===== src/rtl/mux2x1_arbiter.sv =====
// Two-requester round-robin arbiter driving a 2:1 mux select with a registered shared output.
// Optional per-holder grant limit: define MUX2X1_ARB_HOLD_LIMIT_EN.
module mux2x1_arbiter #(
  parameter int unsigned WIDTH    = 8,
  parameter int unsigned MAX_HOLD = 4
) (
  input  logic             clk,
  input  logic             rst,
  input  logic             req_a,
  input  logic             req_b,
  input  logic [WIDTH-1:0] a,
  input  logic [WIDTH-1:0] b,
  output logic             gnt_a,
  output logic             gnt_b,
  output logic             s,
  output logic [WIDTH-1:0] y,
  output logic             y_valid
);

  typedef enum logic [1:0] {
    IDLE  = 2'd0,
    GNT_A = 2'd1,
    GNT_B = 2'd2
  } state_t;

  state_t state, state_next;
  logic   last_a;    // 1: A was the most recent holder, 0: B
  logic   hold_hit;  // current holder has used up its grant budget

  if (MAX_HOLD == 0 || MAX_HOLD > 255) begin : g_bad_max_hold
    $error("mux2x1_arbiter: MAX_HOLD must be in 1..255");
  end

`ifdef MUX2X1_ARB_HOLD_LIMIT_EN
  localparam int unsigned CNT_W = 8;
  localparam logic [CNT_W-1:0] HOLD_MAX = CNT_W'(MAX_HOLD);
  localparam logic [CNT_W-1:0] HOLD_LAST = CNT_W'(MAX_HOLD - 1);

  logic [CNT_W-1:0] hold_cnt;

  // Counter reaches MAX_HOLD on this edge, so this is the holder's last cycle.
  assign hold_hit = (hold_cnt >= HOLD_LAST);

  always_ff @(posedge clk or posedge rst) begin
    if (rst) begin
      hold_cnt <= '0;
    end else if (state_next != IDLE && state_next != state) begin
      hold_cnt <= '0;
    end else if (state != IDLE && hold_cnt != HOLD_MAX) begin
      hold_cnt <= hold_cnt + CNT_W'(1);
    end
  end
`else
  assign hold_hit = 1'b0;
`endif

  always_ff @(posedge clk or posedge rst) begin
    if (rst) begin
      state <= IDLE;
    end else begin
      state <= state_next;
    end
  end

  // Next-state: tie goes to the requester that did not hold last.
  always_comb begin
    state_next = state;
    case (state)
      IDLE: begin
        if (req_a && (!req_b || !last_a)) begin
          state_next = GNT_A;
        end else if (req_b) begin
          state_next = GNT_B;
        end
      end
      GNT_A: begin
        if (!req_a) begin
          state_next = req_b ? GNT_B : IDLE;
        end else if (req_b && hold_hit) begin
          state_next = GNT_B;
        end
      end
      GNT_B: begin
        if (!req_b) begin
          state_next = req_a ? GNT_A : IDLE;
        end else if (req_a && hold_hit) begin
          state_next = GNT_A;
        end
      end
      default: state_next = IDLE;
    endcase
  end

  // Registered grants, select, round-robin pointer and datapath.
  always_ff @(posedge clk or posedge rst) begin
    if (rst) begin
      last_a  <= 1'b0;
      gnt_a   <= 1'b0;
      gnt_b   <= 1'b0;
      s       <= 1'b1;
      y       <= '0;
      y_valid <= 1'b0;
    end else begin
      if (state == GNT_A && state_next != GNT_A) begin
        last_a <= 1'b1;
      end else if (state == GNT_B && state_next != GNT_B) begin
        last_a <= 1'b0;
      end
      gnt_a <= (state_next == GNT_A);
      gnt_b <= (state_next == GNT_B);
      if (state_next == GNT_A) begin
        s <= 1'b1;
      end else if (state_next == GNT_B) begin
        s <= 1'b0;
      end
      y_valid <= (state != IDLE);
      if (state != IDLE) begin
        y <= s ? a : b;
      end
    end
  end

endmodule


===== config.mk =====
export PLATFORM = asap7
export DESIGN_NAME = mux2x1_arbiter
export DESIGN_NICKNAME = d
export VERILOG_FILES = /design/src/rtl/mux2x1_arbiter.sv
export SDC_FILE = /design/constraint.sdc
export NUM_CORES = 1
export LEC_CHECK = 0
export CORE_AREA = 1.2 1.2 5.3 5.5
export CORNER = BC
export CTS_BUF_LIST = BUFx16f_ASAP7_75t_R
export DETAILED_ROUTE_END_ITERATION = 8
export DIE_AREA = 0 0 6.5 6.7
export DONT_BUFFER_PORTS = 1
export GPL_TIMING_DRIVEN = 0
export PLACE_DENSITY = 0.77
export SYNTH_ARGS = -nofsm -noshare
export SYNTH_HDL_FRONTEND = slang
export SYNTH_SLANG_ARGS = --single-unit
export TNS_END_PERCENT = 50

===== constraint.sdc =====
# times in ps, capacitances in fF
create_clock -name clk -period 300 [get_ports clk]
set_input_delay 0 -clock clk [delete_from_list [all_inputs] [get_ports clk]]
set_output_delay 0 -clock clk [all_outputs]
set_load 2 [all_outputs]

* After elaboration in Yosys (flattened, before gate mapping)
Cells that the tools add are included.
** Word-level totals
- Flip-flop bits (word level) :: 15
- Input port bits :: 20
- Output and inout bits :: 12
- Logic and storage cells :: 35
** Cells by class
- Eq/ne operators :: 6
- Muxes and demuxes :: 12
- Reduce and logical (&&, ||, !) cells :: 10
** Operator list (number)
- $mux 2 :: 5
- $mux 8 :: 1
- $pmux 2 s3 :: 1
- $reduce_bool 2->1 :: 3
- $mux 1 :: 5
- $eq 2x1->1 const B :: 2
- $eq 2x2->1 const B :: 2
- $logic_and 1x1->1 :: 3
- $logic_not 1->1 :: 2
- $logic_not 2->1 :: 1
- $ne 2x1->1 const B :: 1
- $ne 2x2->1 const B :: 1
- $logic_or 1x1->1 :: 1

* Depth between registers and ports, before layout
Gate-level depths: netlist (run 1).
- Depth after elaboration :: 9
- Gate-level depth with buffers :: 4
- Gate-level depth less buffers :: 3

* Worst setup path before layout (run 1)
Ideal clock, no wire load.
- Kind :: register to register
- Start :: reg, netlist name gnt_b
- End :: reg y[0]
- Setup time :: 14.7 ps
- Data arrival time :: 114.3 ps
- Data required time :: 285.3 ps
- Setup slack :: 171.0 ps
- Cell stages (with the launch flop) :: 4
- Buffers on the path :: 1
- Cells stage by stage :: DFFASRHQNx1 BUFx3 AO221x1 OA21x2
** RTL lines
- end signal, assigned :: RTL line 118 : y <= s ? a : b;
- end, declared :: RTL line 16 : output logic [WIDTH-1:0] y,

==> impl_metrics.tcl, run 1 <==
set metrics [dict create \
    yosysTopAreaCell "DFFASRHQNx1" \
    syn_inst 69 \
    final_cell_area_um2 14.2 \
    yosysSeqAreaShare_pct 48.7 \
    drive_gt1_share_pct 50.0 \
    clockRootBuffer "BUFx16f" \
    ant_nets 0 \
    drv_slew 0 \
    fin_cells 138 \
    wirelength_um 225 \
    cts_tree "done" \
    fin_crit_ps 148 \
    numCtsBuffers 3 \
    viasPerCell 5.54 \
    final.setup_skew_ps 0.842 \
    htreeDepth 1 \
    hold_depth 3 \
    grt_usage_pct 6.97 \
    clockBufferDepth 2 \
    drc_errors 0 \
    post-place-cells 111 \
    die_x_um 6.50 \
    post-route-util_pct 86.6 \
    min_to "y[1]$_DFFE_PP0P_" \
    postCtsSetupBuffers 0 \
    critPathKind "flip-flop to flip-flop" \
    wl_per_cell_um 1.63 \
    syn_area_um2 10.1 \
    min_path_type "input pin to flip-flop" \
    vias 765 \
    synth.area.top_cells "DFFASRHQNx1 49%, OA21x2 12%, AO221x1 12%" \
    hold_viol 0 \
    min_from "b[1]" \
    required_ps 313 \
    start_util_pct 61.7 \
    design_power_total_mw 0.403 \
    ys_async_sr_fraction_pct 100 \
    slew-limit-headroom_pct 84.9 \
    ys_warn_count 1 \
    drt_iter0_drc 19 \
    pin_count 32 \
    cp_max_fo 10 \
    synth-seq-cells 13 \
    path_clk_slew_ps 7 \
    leakage_nw 6.81 \
    critPathLaunchType "flip-flop" \
    reg2reg_from "gnt_b$_DFF_PP0_" \
    grt_pass1_vias 822 \
    outcome "finished clean" \
    cts_sinks 13 \
    drv_cap 0 \
    clk_latency_ps 27 \
    antenna-diode-count 0 \
    nets 129 \
    fmax_mhz 6750 \
    finalSetupTns_ps 0 \
    dieArea_um2 43.6 \
    setup_violations 0 \
    fillCellCount 69 \
    core_um2 16.4 \
    areaGrowthSynthToFinish_pct 40.3 \
    io_buffers 0 \
    ir_worst_vdd_mv 12.4 \
    synth_cell_type_count 16 \
    fin_crit_sh_pct 49.4 \
    yosys-top-cells-count "13 x DFFASRHQNx1, 13 x INVx1, 12 x OA21x2, 9 x AND2x2, 8 x AO221x1" \
    avgSynthCellArea_um2 0.147 \
    rows 15 \
    gp_congestion 0.465 \
    worst_ep_arrival_time_ps 161 \
    rrSetupSlack_ps 152 \
    worstSetupEndpointType "flip-flop" \
    reg2regPathDepth 4 \
    worst_pin_slew_ps 48.3 \
    drt_pass1_iterations 4 \
    p_per_area_nw_per_um2 28400 \
    gr-total-overflow 0 \
    r2r-end "y[0]$_DFFE_PP0P_" \
    synth_top_area_share_pct 48.7 \
    grt_max_degree 13 \
    dpl.hpwl_um 144 \
    placed_cell_area_um2 11.5 \
    grt_pass1_wl_um 370 \
    die_y_um 6.70 \
    synth-main-ff-cell "DFFASRHQNx1" \
    rsz0062_at_grt "no" \
]
==> logic make-up (layout without fill, tap and decap cells) <==
logic type      after synthesis  after routing  synth area share [%]
compound gates               24             24                  27.7
buf+inv                      19             46                  12.2
flops                        13             13                  48.7
simple gates                 12             12                  11.0
other cells                   1             13                 0.432
==> how the worst max path moves through the flow <==
| stage | slack, ps | start | cells after the start | end |
|---|---|---|---|---|
| 3_3_place_gp | 166 | gnt_b$_DFF_PP0_ | 3 | y[3]$_DFFE_PP0P_ |
| 3_5_place_dp | 165 | gnt_b$_DFF_PP0_ | 3 | y[1]$_DFFE_PP0P_ |
| 4_1_cts | 153 | gnt_b$_DFF_PP0_ | 4 | y[7]$_DFFE_PP0P_ |
| 2_1_floorplan | 171 | gnt_b$_DFF_PP0_ | 3 | y[0]$_DFFE_PP0P_ |
| 5_1_grt | 147 | gnt_b$_DFF_PP0_ | 4 | y[0]$_DFFE_PP0P_ |
| 6_report | 152 | gnt_b$_DFF_PP0_ | 4 | y[0]$_DFFE_PP0P_ |
==> layout make-up <==
| cell class | count | area (um2) | area share [%] |
|---|---|---|---|
| plain buffers | 4 | 0.525 | 3.70 |
| clock buffers | 3 | 0.962 | 6.78 |
| flip-flops and latches | 13 | 4.93 | 34.7 |
| clock inverters | 1 | 0.0437 | 0.308 |
| well taps | 30 | 0.875 | 6.16 |
| repair buffers | 23 | 1.68 | 11.8 |
| tie cells | 13 | 0.569 | 4.00 |
| multi-input cells | 36 | 3.91 | 27.5 |
| inverters | 15 | 0.714 | 5.03 |
==> sequential cells by signal, summed over array words and instances, names as in the netlist <==
register  cells
gnt_b         1
y             8
s             1
state         1
last_a        1
y_valid       1
==> through the flow <==
stage / setup WS (ps) / hold slack (ps)
floorplan: 171 / -0.456
global placement: 166 / -0.190
finish: 152 / 0.999
global route: 147 / 1.25
detailed placement: 165 / -0.177
CTS: 153 / 1.04
==> placed cells by master (no fill, tap or decap) <==
cell type	synthesis	final
AND2x2	9	9
AO21x1	2	2
AO221x1	8	8
AO32x1	1	1
AOI21x1	1	1
BUFx16f	0	3
BUFx2	0	23
BUFx3	1	1
BUFx6f	3	3
DFFASRHQNx1	13	13
INVx1	13	14
INVx2	1	1
INVx4	1	1
NAND2x1	1	1
NAND2x2	1	1
NOR2x1	1	1
OA21x2	12	12
TIEHIx1	1	13
==> per-layer routing <==
| metal | wire, um | up-vias | track usage (%) | part of all wire [%] |
|---|---|---|---|---|
| M7 | 0 | - | 0 | 0 |
| M1 | - | 293 | - | - |
| M5 | 23 | 0 | 3.50 | 10 |
| M2 | 67 | 393 | 13.4 | 30 |
| M3 | 108 | 55 | 14.4 | 48 |
| M6 | 0 | 0 | 0 | 0 |
| M4 | 24 | 24 | 2.91 | 11 |
==> timing repair <==
action	4_1_cts	5_1_grt
resized for setup	0	0
hold endpoints to repair	25	0
hold buffers	23	0
==> power by group <==
part | total (mW) | internal (mW) | switching, mW
clock network | 0.121 | 0.0917 | 0.0289
registers | 0.121 | 0.107 | 0.0136
logic | 0.161 | 0.0807 | 0.0804
total | 0.403 | 0.280 | 0.123
==> worst max-delay path, cell delays in order (launching register included) <==
cell and delay [ps]:
DFFASRHQNx1 58, BUFx3 26, AO221x1 21, BUFx2 13
OA21x2 15
No activity file was read; power rests on OpenSTA's default activity.
==> run 2: changes to the inputs <==
--- a/config.mk
+++ b/config.mk
@@ -5,14 +5,14 @@
 export SDC_FILE = /design/constraint.sdc
 export NUM_CORES = 1
 export LEC_CHECK = 0
-export CORE_AREA = 1.2 1.2 5.3 5.5
+export CORE_MARGIN = 1.2
+export CORE_UTILIZATION = 59
 export CORNER = BC
 export CTS_BUF_LIST = BUFx16f_ASAP7_75t_R
 export DETAILED_ROUTE_END_ITERATION = 8
-export DIE_AREA = 0 0 6.5 6.7
 export DONT_BUFFER_PORTS = 1
 export GPL_TIMING_DRIVEN = 0
-export PLACE_DENSITY = 0.77
+export PLACE_DENSITY = 0.74
 export SYNTH_ARGS = -nofsm -noshare
 export SYNTH_HDL_FRONTEND = slang
 export SYNTH_SLANG_ARGS = --single-unit
==> constraint.sdc (replaced) <==
# times in ps, capacitances in fF
create_clock -name clk -period 140 [get_ports clk]
set_input_delay 0 -clock clk [delete_from_list [all_inputs] [get_ports clk]]
set_output_delay 0 -clock clk [all_outputs]
set_load 2 [all_outputs]
==> run 2 against run 1 <==
  * Non-clock buffer count is 4 higher
  * Via count up 10%
  * Worst hold slack lost 0.63 ps
  * Power increased by 120%
  * Global-route usage is 1.7 points higher
  * Sequential share of layout area decreased by 0.63 points
  * Worst setup slack lost 150 ps
  * Critical path type unchanged
  * Clock power is 120% higher
==> impl_metrics.tcl, run 2 (same netlist as run 1, synthesis figures left out) <==
set metrics [dict create \
    outcome "finished clean" \
    critPathLaunchType "flip-flop" \
    worst_ep_arrival_time_ps 150 \
    clockRootBuffer "BUFx16f" \
    post-route-util_pct 94.5 \
    gr-total-overflow 0 \
    rows 14 \
    largest_register_ffs 8 \
    drt_iter0_drc 19 \
    htreeDepth 1 \
    dpl_worst_slack_ps 5.29 \
    vias 842 \
    p_per_area_nw_per_um2 59900 \
    wl_per_cell_um 1.97 \
    die_y_um 6.54 \
    layout_commonest_cell "BUFx2" \
    hold_viol 0 \
    finalWorstSetupSlack_ps 3.44 \
    fin_crit_sh_pct 97.5 \
    dieArea_um2 42.8 \
    grt_pass1_wl_um 438 \
    seq_area_um2 4.93 \
    critPathKind "flip-flop to flip-flop" \
    viasPerCell 6.01 \
    cp_max_fo 9 \
    core_um2 15.3 \
    worst_pin_slew_ps 40.2 \
    drive_gt1_share_pct 51.8 \
    final.setup_skew_ps 1.07 \
    ant_nets 0 \
    multi_input_area_um2 3.91 \
    slew-limit-headroom_pct 87.5 \
    grt_usage_pct 8.64 \
    wirelength_um 276 \
    antenna-diode-count 0 \
    pin_count 32 \
    drv_slew 0 \
    drt_pass1_iterations 4 \
    min_path_type "input pin to flip-flop" \
    path_clk_slew_ps 7 \
    setup_violations 0 \
    fin_crit_ps 137 \
    cts_sinks 13 \
    ir_worst_vdd_mv 17.9 \
    fmax_mhz 7320 \
    worstSetupEndpointType "flip-flop" \
    design_power_total_mw 0.866 \
    clk_latency_ps 28 \
    mostFrequentLayoutCells "25 x BUFx2, 14 x INVx1, 13 x DFFASRHQNx1, 13 x TIEHIx1, 12 x OA21x2" \
    nets 133 \
    fillCellCount 37 \
    drc_errors 0 \
    numCtsBuffers 3 \
    cts_tree "done" \
    largest-register "y" \
    io_buffers 0 \
    grt_max_degree 13 \
    required_ps 154 \
    grt_pass1_vias 859 \
    finalSetupTns_ps 0 \
    leakage_nw 6.99 \
    drv_cap 0 \
    clockBufferDepth 2 \
    dpl.hpwl_um 147 \
    start_util_pct 66.1 \
    die_x_um 6.54 \
    areaGrowthSynthToFinish_pct 42.9 \
    gp_congestion 0.524 \
]
[run 2: changes by cell type in the layout (fill, tap and decap cells not counted), sizes merged]
cell	previous run	this run
BUF	30	34
[run 2: cell type report]
class | instances | area share (%)
Sequential cell | 13 | 34.1
Clock inverter | 1 | 0.302
Tap cell | 28 | 5.65
Timing Repair Buffer | 27 | 13.8
Multi-Input combinational cell | 36 | 27.0
Buffer | 4 | 3.63
Tie cell | 13 | 3.93
Clock buffer | 3 | 6.65
Inverter | 15 | 4.94
[run 2: power by group]
part | switching (mW) | total [mW] | internal (mW)
Clock | 0.0665 | 0.263 | 0.197
Combinational | 0.176 | 0.345 | 0.168
Sequential | 0.0282 | 0.258 | 0.230
[run 2: final timing paths]
| check | from | end | slack (ps) | cells past startpoint |
|---|---|---|---|---|
| min in group asynchronous | rst | s$_DFFE_PP1P_ | 10 | 5 |
| worst max-delay path | s$_DFFE_PP1P_ | y[5]$_DFFE_PP0P_ | 3 | 5 |
| worst max register to register | s$_DFFE_PP1P_ | y[5]$_DFFE_PP0P_ | 3 | 5 |
| max in group asynchronous | rst | y[2]$_DFFE_PP0P_ | 108 | 5 |
| worst min register to register | y[0]$_DFFE_PP0P_ | y[0]$_DFFE_PP0P_ | 56 | 2 |
| worst min-delay path | b[1] | y[1]$_DFFE_PP0P_ | 0.4 | 3 |
[run 2: stage by stage]
step	hold WS (ps)	instances	instance area, um2
after detailed placement	-0.182	109	11.5
after CTS	0.0665	138	14.3
after global routing	0.667	140	14.5
final	0.369	140	14.5
after floorplan	-0.456	81	10.6
after global placement	-0.262	109	11.5
[run 2: per-layer routing]
metal | routed length, um | global-route usage, % | share of wire (%)
M2 | 78 | 16.6 | 28
M3 | 142 | 18.1 | 51
M4 | 35 | 3.20 | 13
M5 | 19 | 4.21 | 6.9
M6 | 0 | 0 | 0
M7 | 0 | 0 | 0
[run 2: timing repair]
action,4_1_cts,5_1_grt
endpoints found under the hold margin,25,0
endpoints found under the setup margin,0,6
hold buffers,25,0
resized for setup,0,0
setup buffers,0,2
[run 2: critical path, stage by stage, from the launching register on]
cell and delay, ps:
DFFASRHQNx1 41, BUFx6f 18, INVx4 9, AO221x1 24, BUFx2 14, OA21x2 15
==> run 3: changes to the inputs <==
==> config.mk (replaced) <==
export PLATFORM = asap7
export DESIGN_NAME = mux2x1_arbiter
export DESIGN_NICKNAME = d
export VERILOG_FILES = /design/src/rtl/mux2x1_arbiter.sv
export SDC_FILE = /design/constraint.sdc
export NUM_CORES = 1
export LEC_CHECK = 0
export BUFFER_PORTS_ARGS = -buffer_cell BUFx4_ASAP7_75t_R
export CELL_PAD_IN_SITES_DETAIL_PLACEMENT = 1
export CELL_PAD_IN_SITES_GLOBAL_PLACEMENT = 1
export CORE_UTILIZATION = 37
export CORNER = BC
export CTS_BUF_LIST = BUFx16f_ASAP7_75t_R
export DETAILED_ROUTE_END_ITERATION = 8
export GPL_TIMING_DRIVEN = 0
export PLACE_DENSITY = 0.76
export SYNTH_ARGS = -nofsm -noshare
export SYNTH_HDL_FRONTEND = slang
export SYNTH_SLANG_ARGS = --single-unit
export TNS_END_PERCENT = 50
==> run 3 against run 2 <==
  * Critical path depth shrank 2
  * Sequential share of layout area shrank 3.7 points
  * Final cell count grew 13%
  * Non-clock buffer count grew 8
  * Count of clock-buffer cells in the layout is the same
  * Via count shrank 7.4%
==> impl_metrics.tcl, run 3 (same netlist as run 1, synthesis figures left out) <==
set metrics [dict create \
    io_buffers 31 \
    areaGrowthSynthToFinish_pct 60.4 \
    clk_latency_ps 27 \
    min_path_type "input pin to flip-flop" \
    required_ps 153 \
    antenna-diode-count 0 \
    cts_sinks 13 \
    drv_cap 0 \
    reg2reg_from "gnt_b$_DFF_PP0_" \
    ir_worst_vdd_mv 25.7 \
    fmax_mhz 7580 \
    grt_pass1_wl_um 375 \
    fin_crit_sh_pct 94.2 \
    fin_crit_ps 132 \
    drt_iter0_drc 12 \
    seq_area_um2 4.93 \
    finalWorstSetupSlack_ps 8.13 \
    drive_gt1_share_pct 55.0 \
    worst-path-buf-inv 1 \
    cp_max_fo 10 \
    start_util_pct 38.0 \
    clockBufferDepth 2 \
    fin_worst_hold_slack_ps 1.13 \
    largest_register_ffs 8 \
    dpl_worst_slack_ps 4.81 \
    leakage_nw 8.36 \
    post-place-cells 150 \
    dieArea_um2 52.3 \
    rows 19 \
    fillCellCount 211 \
    crit_start "gnt_b$_DFF_PP0_" \
    nets 141 \
    worst_ep_arrival_time_ps 145 \
    cts_tree "done" \
    core_um2 26.6 \
    path_cells "BUFx3, AO221x1, OA21x2" \
    dpl.hpwl_um 175 \
    critPathLaunchType "flip-flop" \
    mostFrequentLayoutCells "31 x BUFx4, 14 x INVx1, 13 x DFFASRHQNx1, 13 x TIEHIx1, 12 x OA21x2" \
    critPathKind "flip-flop to flip-flop" \
    path_clk_slew_ps 7 \
    wl_per_cell_um 1.47 \
    setup_violations 0 \
    slowest_stage "DFFASRHQNx1" \
    final.setup_skew_ps 1.17 \
    htreeDepth 1 \
    worstSetupEndpointType "flip-flop" \
    gr-total-overflow 0 \
    crit_family "flip-flops" \
    rsz0062_at_grt "no" \
    ant_nets 0 \
    multi_input_area_um2 3.91 \
    clockRootBuffer "BUFx16f" \
    finalSetupTns_ps 0 \
    layout_commonest_cell "BUFx4" \
    p_per_area_nw_per_um2 58600 \
    vias 780 \
    viasPerCell 4.94 \
    drv_slew 0 \
    grt_max_degree 14 \
    fin_cells 158 \
    die_y_um 7.23 \
    grt_pass1_vias 836 \
    slowest_delay_ps 53 \
    numCtsBuffers 3 \
    largest-register "y" \
    worst_pin_slew_ps 82.2 \
    min_from "req_a" \
    drt_pass1_iterations 3 \
    wirelength_um 233 \
    drc_errors 0 \
    grt_usage_pct 5.91 \
    outcome "finished clean" \
    post-route-util_pct 61.0 \
    hold_viol 0 \
    cts_resized 0 \
    die_x_um 7.23 \
    gp_congestion 0.505 \
    slew-limit-headroom_pct 74.3 \
    pin_count 32 \
]
[run 3: cell count changes in the layout (fill, tap and decap cells not counted)]
| cell | change |
|---|---|
| BUFx4 | +31 |
| BUFx3 | -1 |
| BUFx2 | -22 |
[run 3: area by class of cell]
class | instances | area share [%]
Buffer | 4 | 3.23
Clock buffer | 3 | 5.93
Clock inverter | 1 | 0.270
Inverter | 15 | 4.40
Multi-Input combinational cell | 36 | 24.1
Sequential cell | 13 | 30.4
Tap cell | 38 | 6.83
Tie cell | 13 | 3.50
Timing Repair Buffer | 35 | 21.4
[run 3: worst reg2reg max path, stage by stage (launching register included)]
cell and delay, ps:
DFFASRHQNx1 53, BUFx3 26, AO221x1 23, OA21x2 16
[run 3: where the power goes]
group / internal, mW / switching (mW) / leakage (nW) / total [mW]
combinational: 0.251 / 0.180 / 5.82 / 0.431
clock: 0.197 / 0.0657 / 0.995 / 0.262
sequential: 0.230 / 0.0276 / 1.54 / 0.258
total: 0.678 / 0.274 / 8.36 / 0.951
[run 3: per-layer routing]
metal  GRT usage, %  part of all wire, %  wire, um  vias up
M7                0                    0         0        -
M6                0                    0         0        0
M5             4.40                  8.6        20        0
M4             1.46                  5.6        13       20
M3             11.9                   49       115       36
M2             11.5                   36        84      407
M1                -                    -         -      317
[run 3: stage by stage]
stage	total power, mW	instance area [um2]
global route	0.980	16.2
global placement	0.684	14.9
floorplan	0.540	10.6
finish	0.951	16.2
detailed placement	0.688	14.9
CTS	0.955	16.1
[run 3: what timing repair did]
item,in CTS,in global routing
setup buffers,0,1
hold buffers,3,0
endpoints found under the hold margin,13,0
endpoints found under the setup margin,0,4
[run 3: worst paths after layout]
check | slack, ps | end | cells past startpoint
setup / recovery | 8 | y[7]$_DFFE_PP0P_ | 3
hold / removal | 1 | state[0]$_DFF_PP0_ | 3
setup reg to reg | 8 | y[7]$_DFFE_PP0P_ | 3
hold reg to reg | 49 | y[2]$_DFFE_PP0P_ | 2
max in group asynchronous | 94 | s$_DFFE_PP1P_ | 3
min in group asynchronous | 8 | y_valid$_DFF_PP0_ | 3
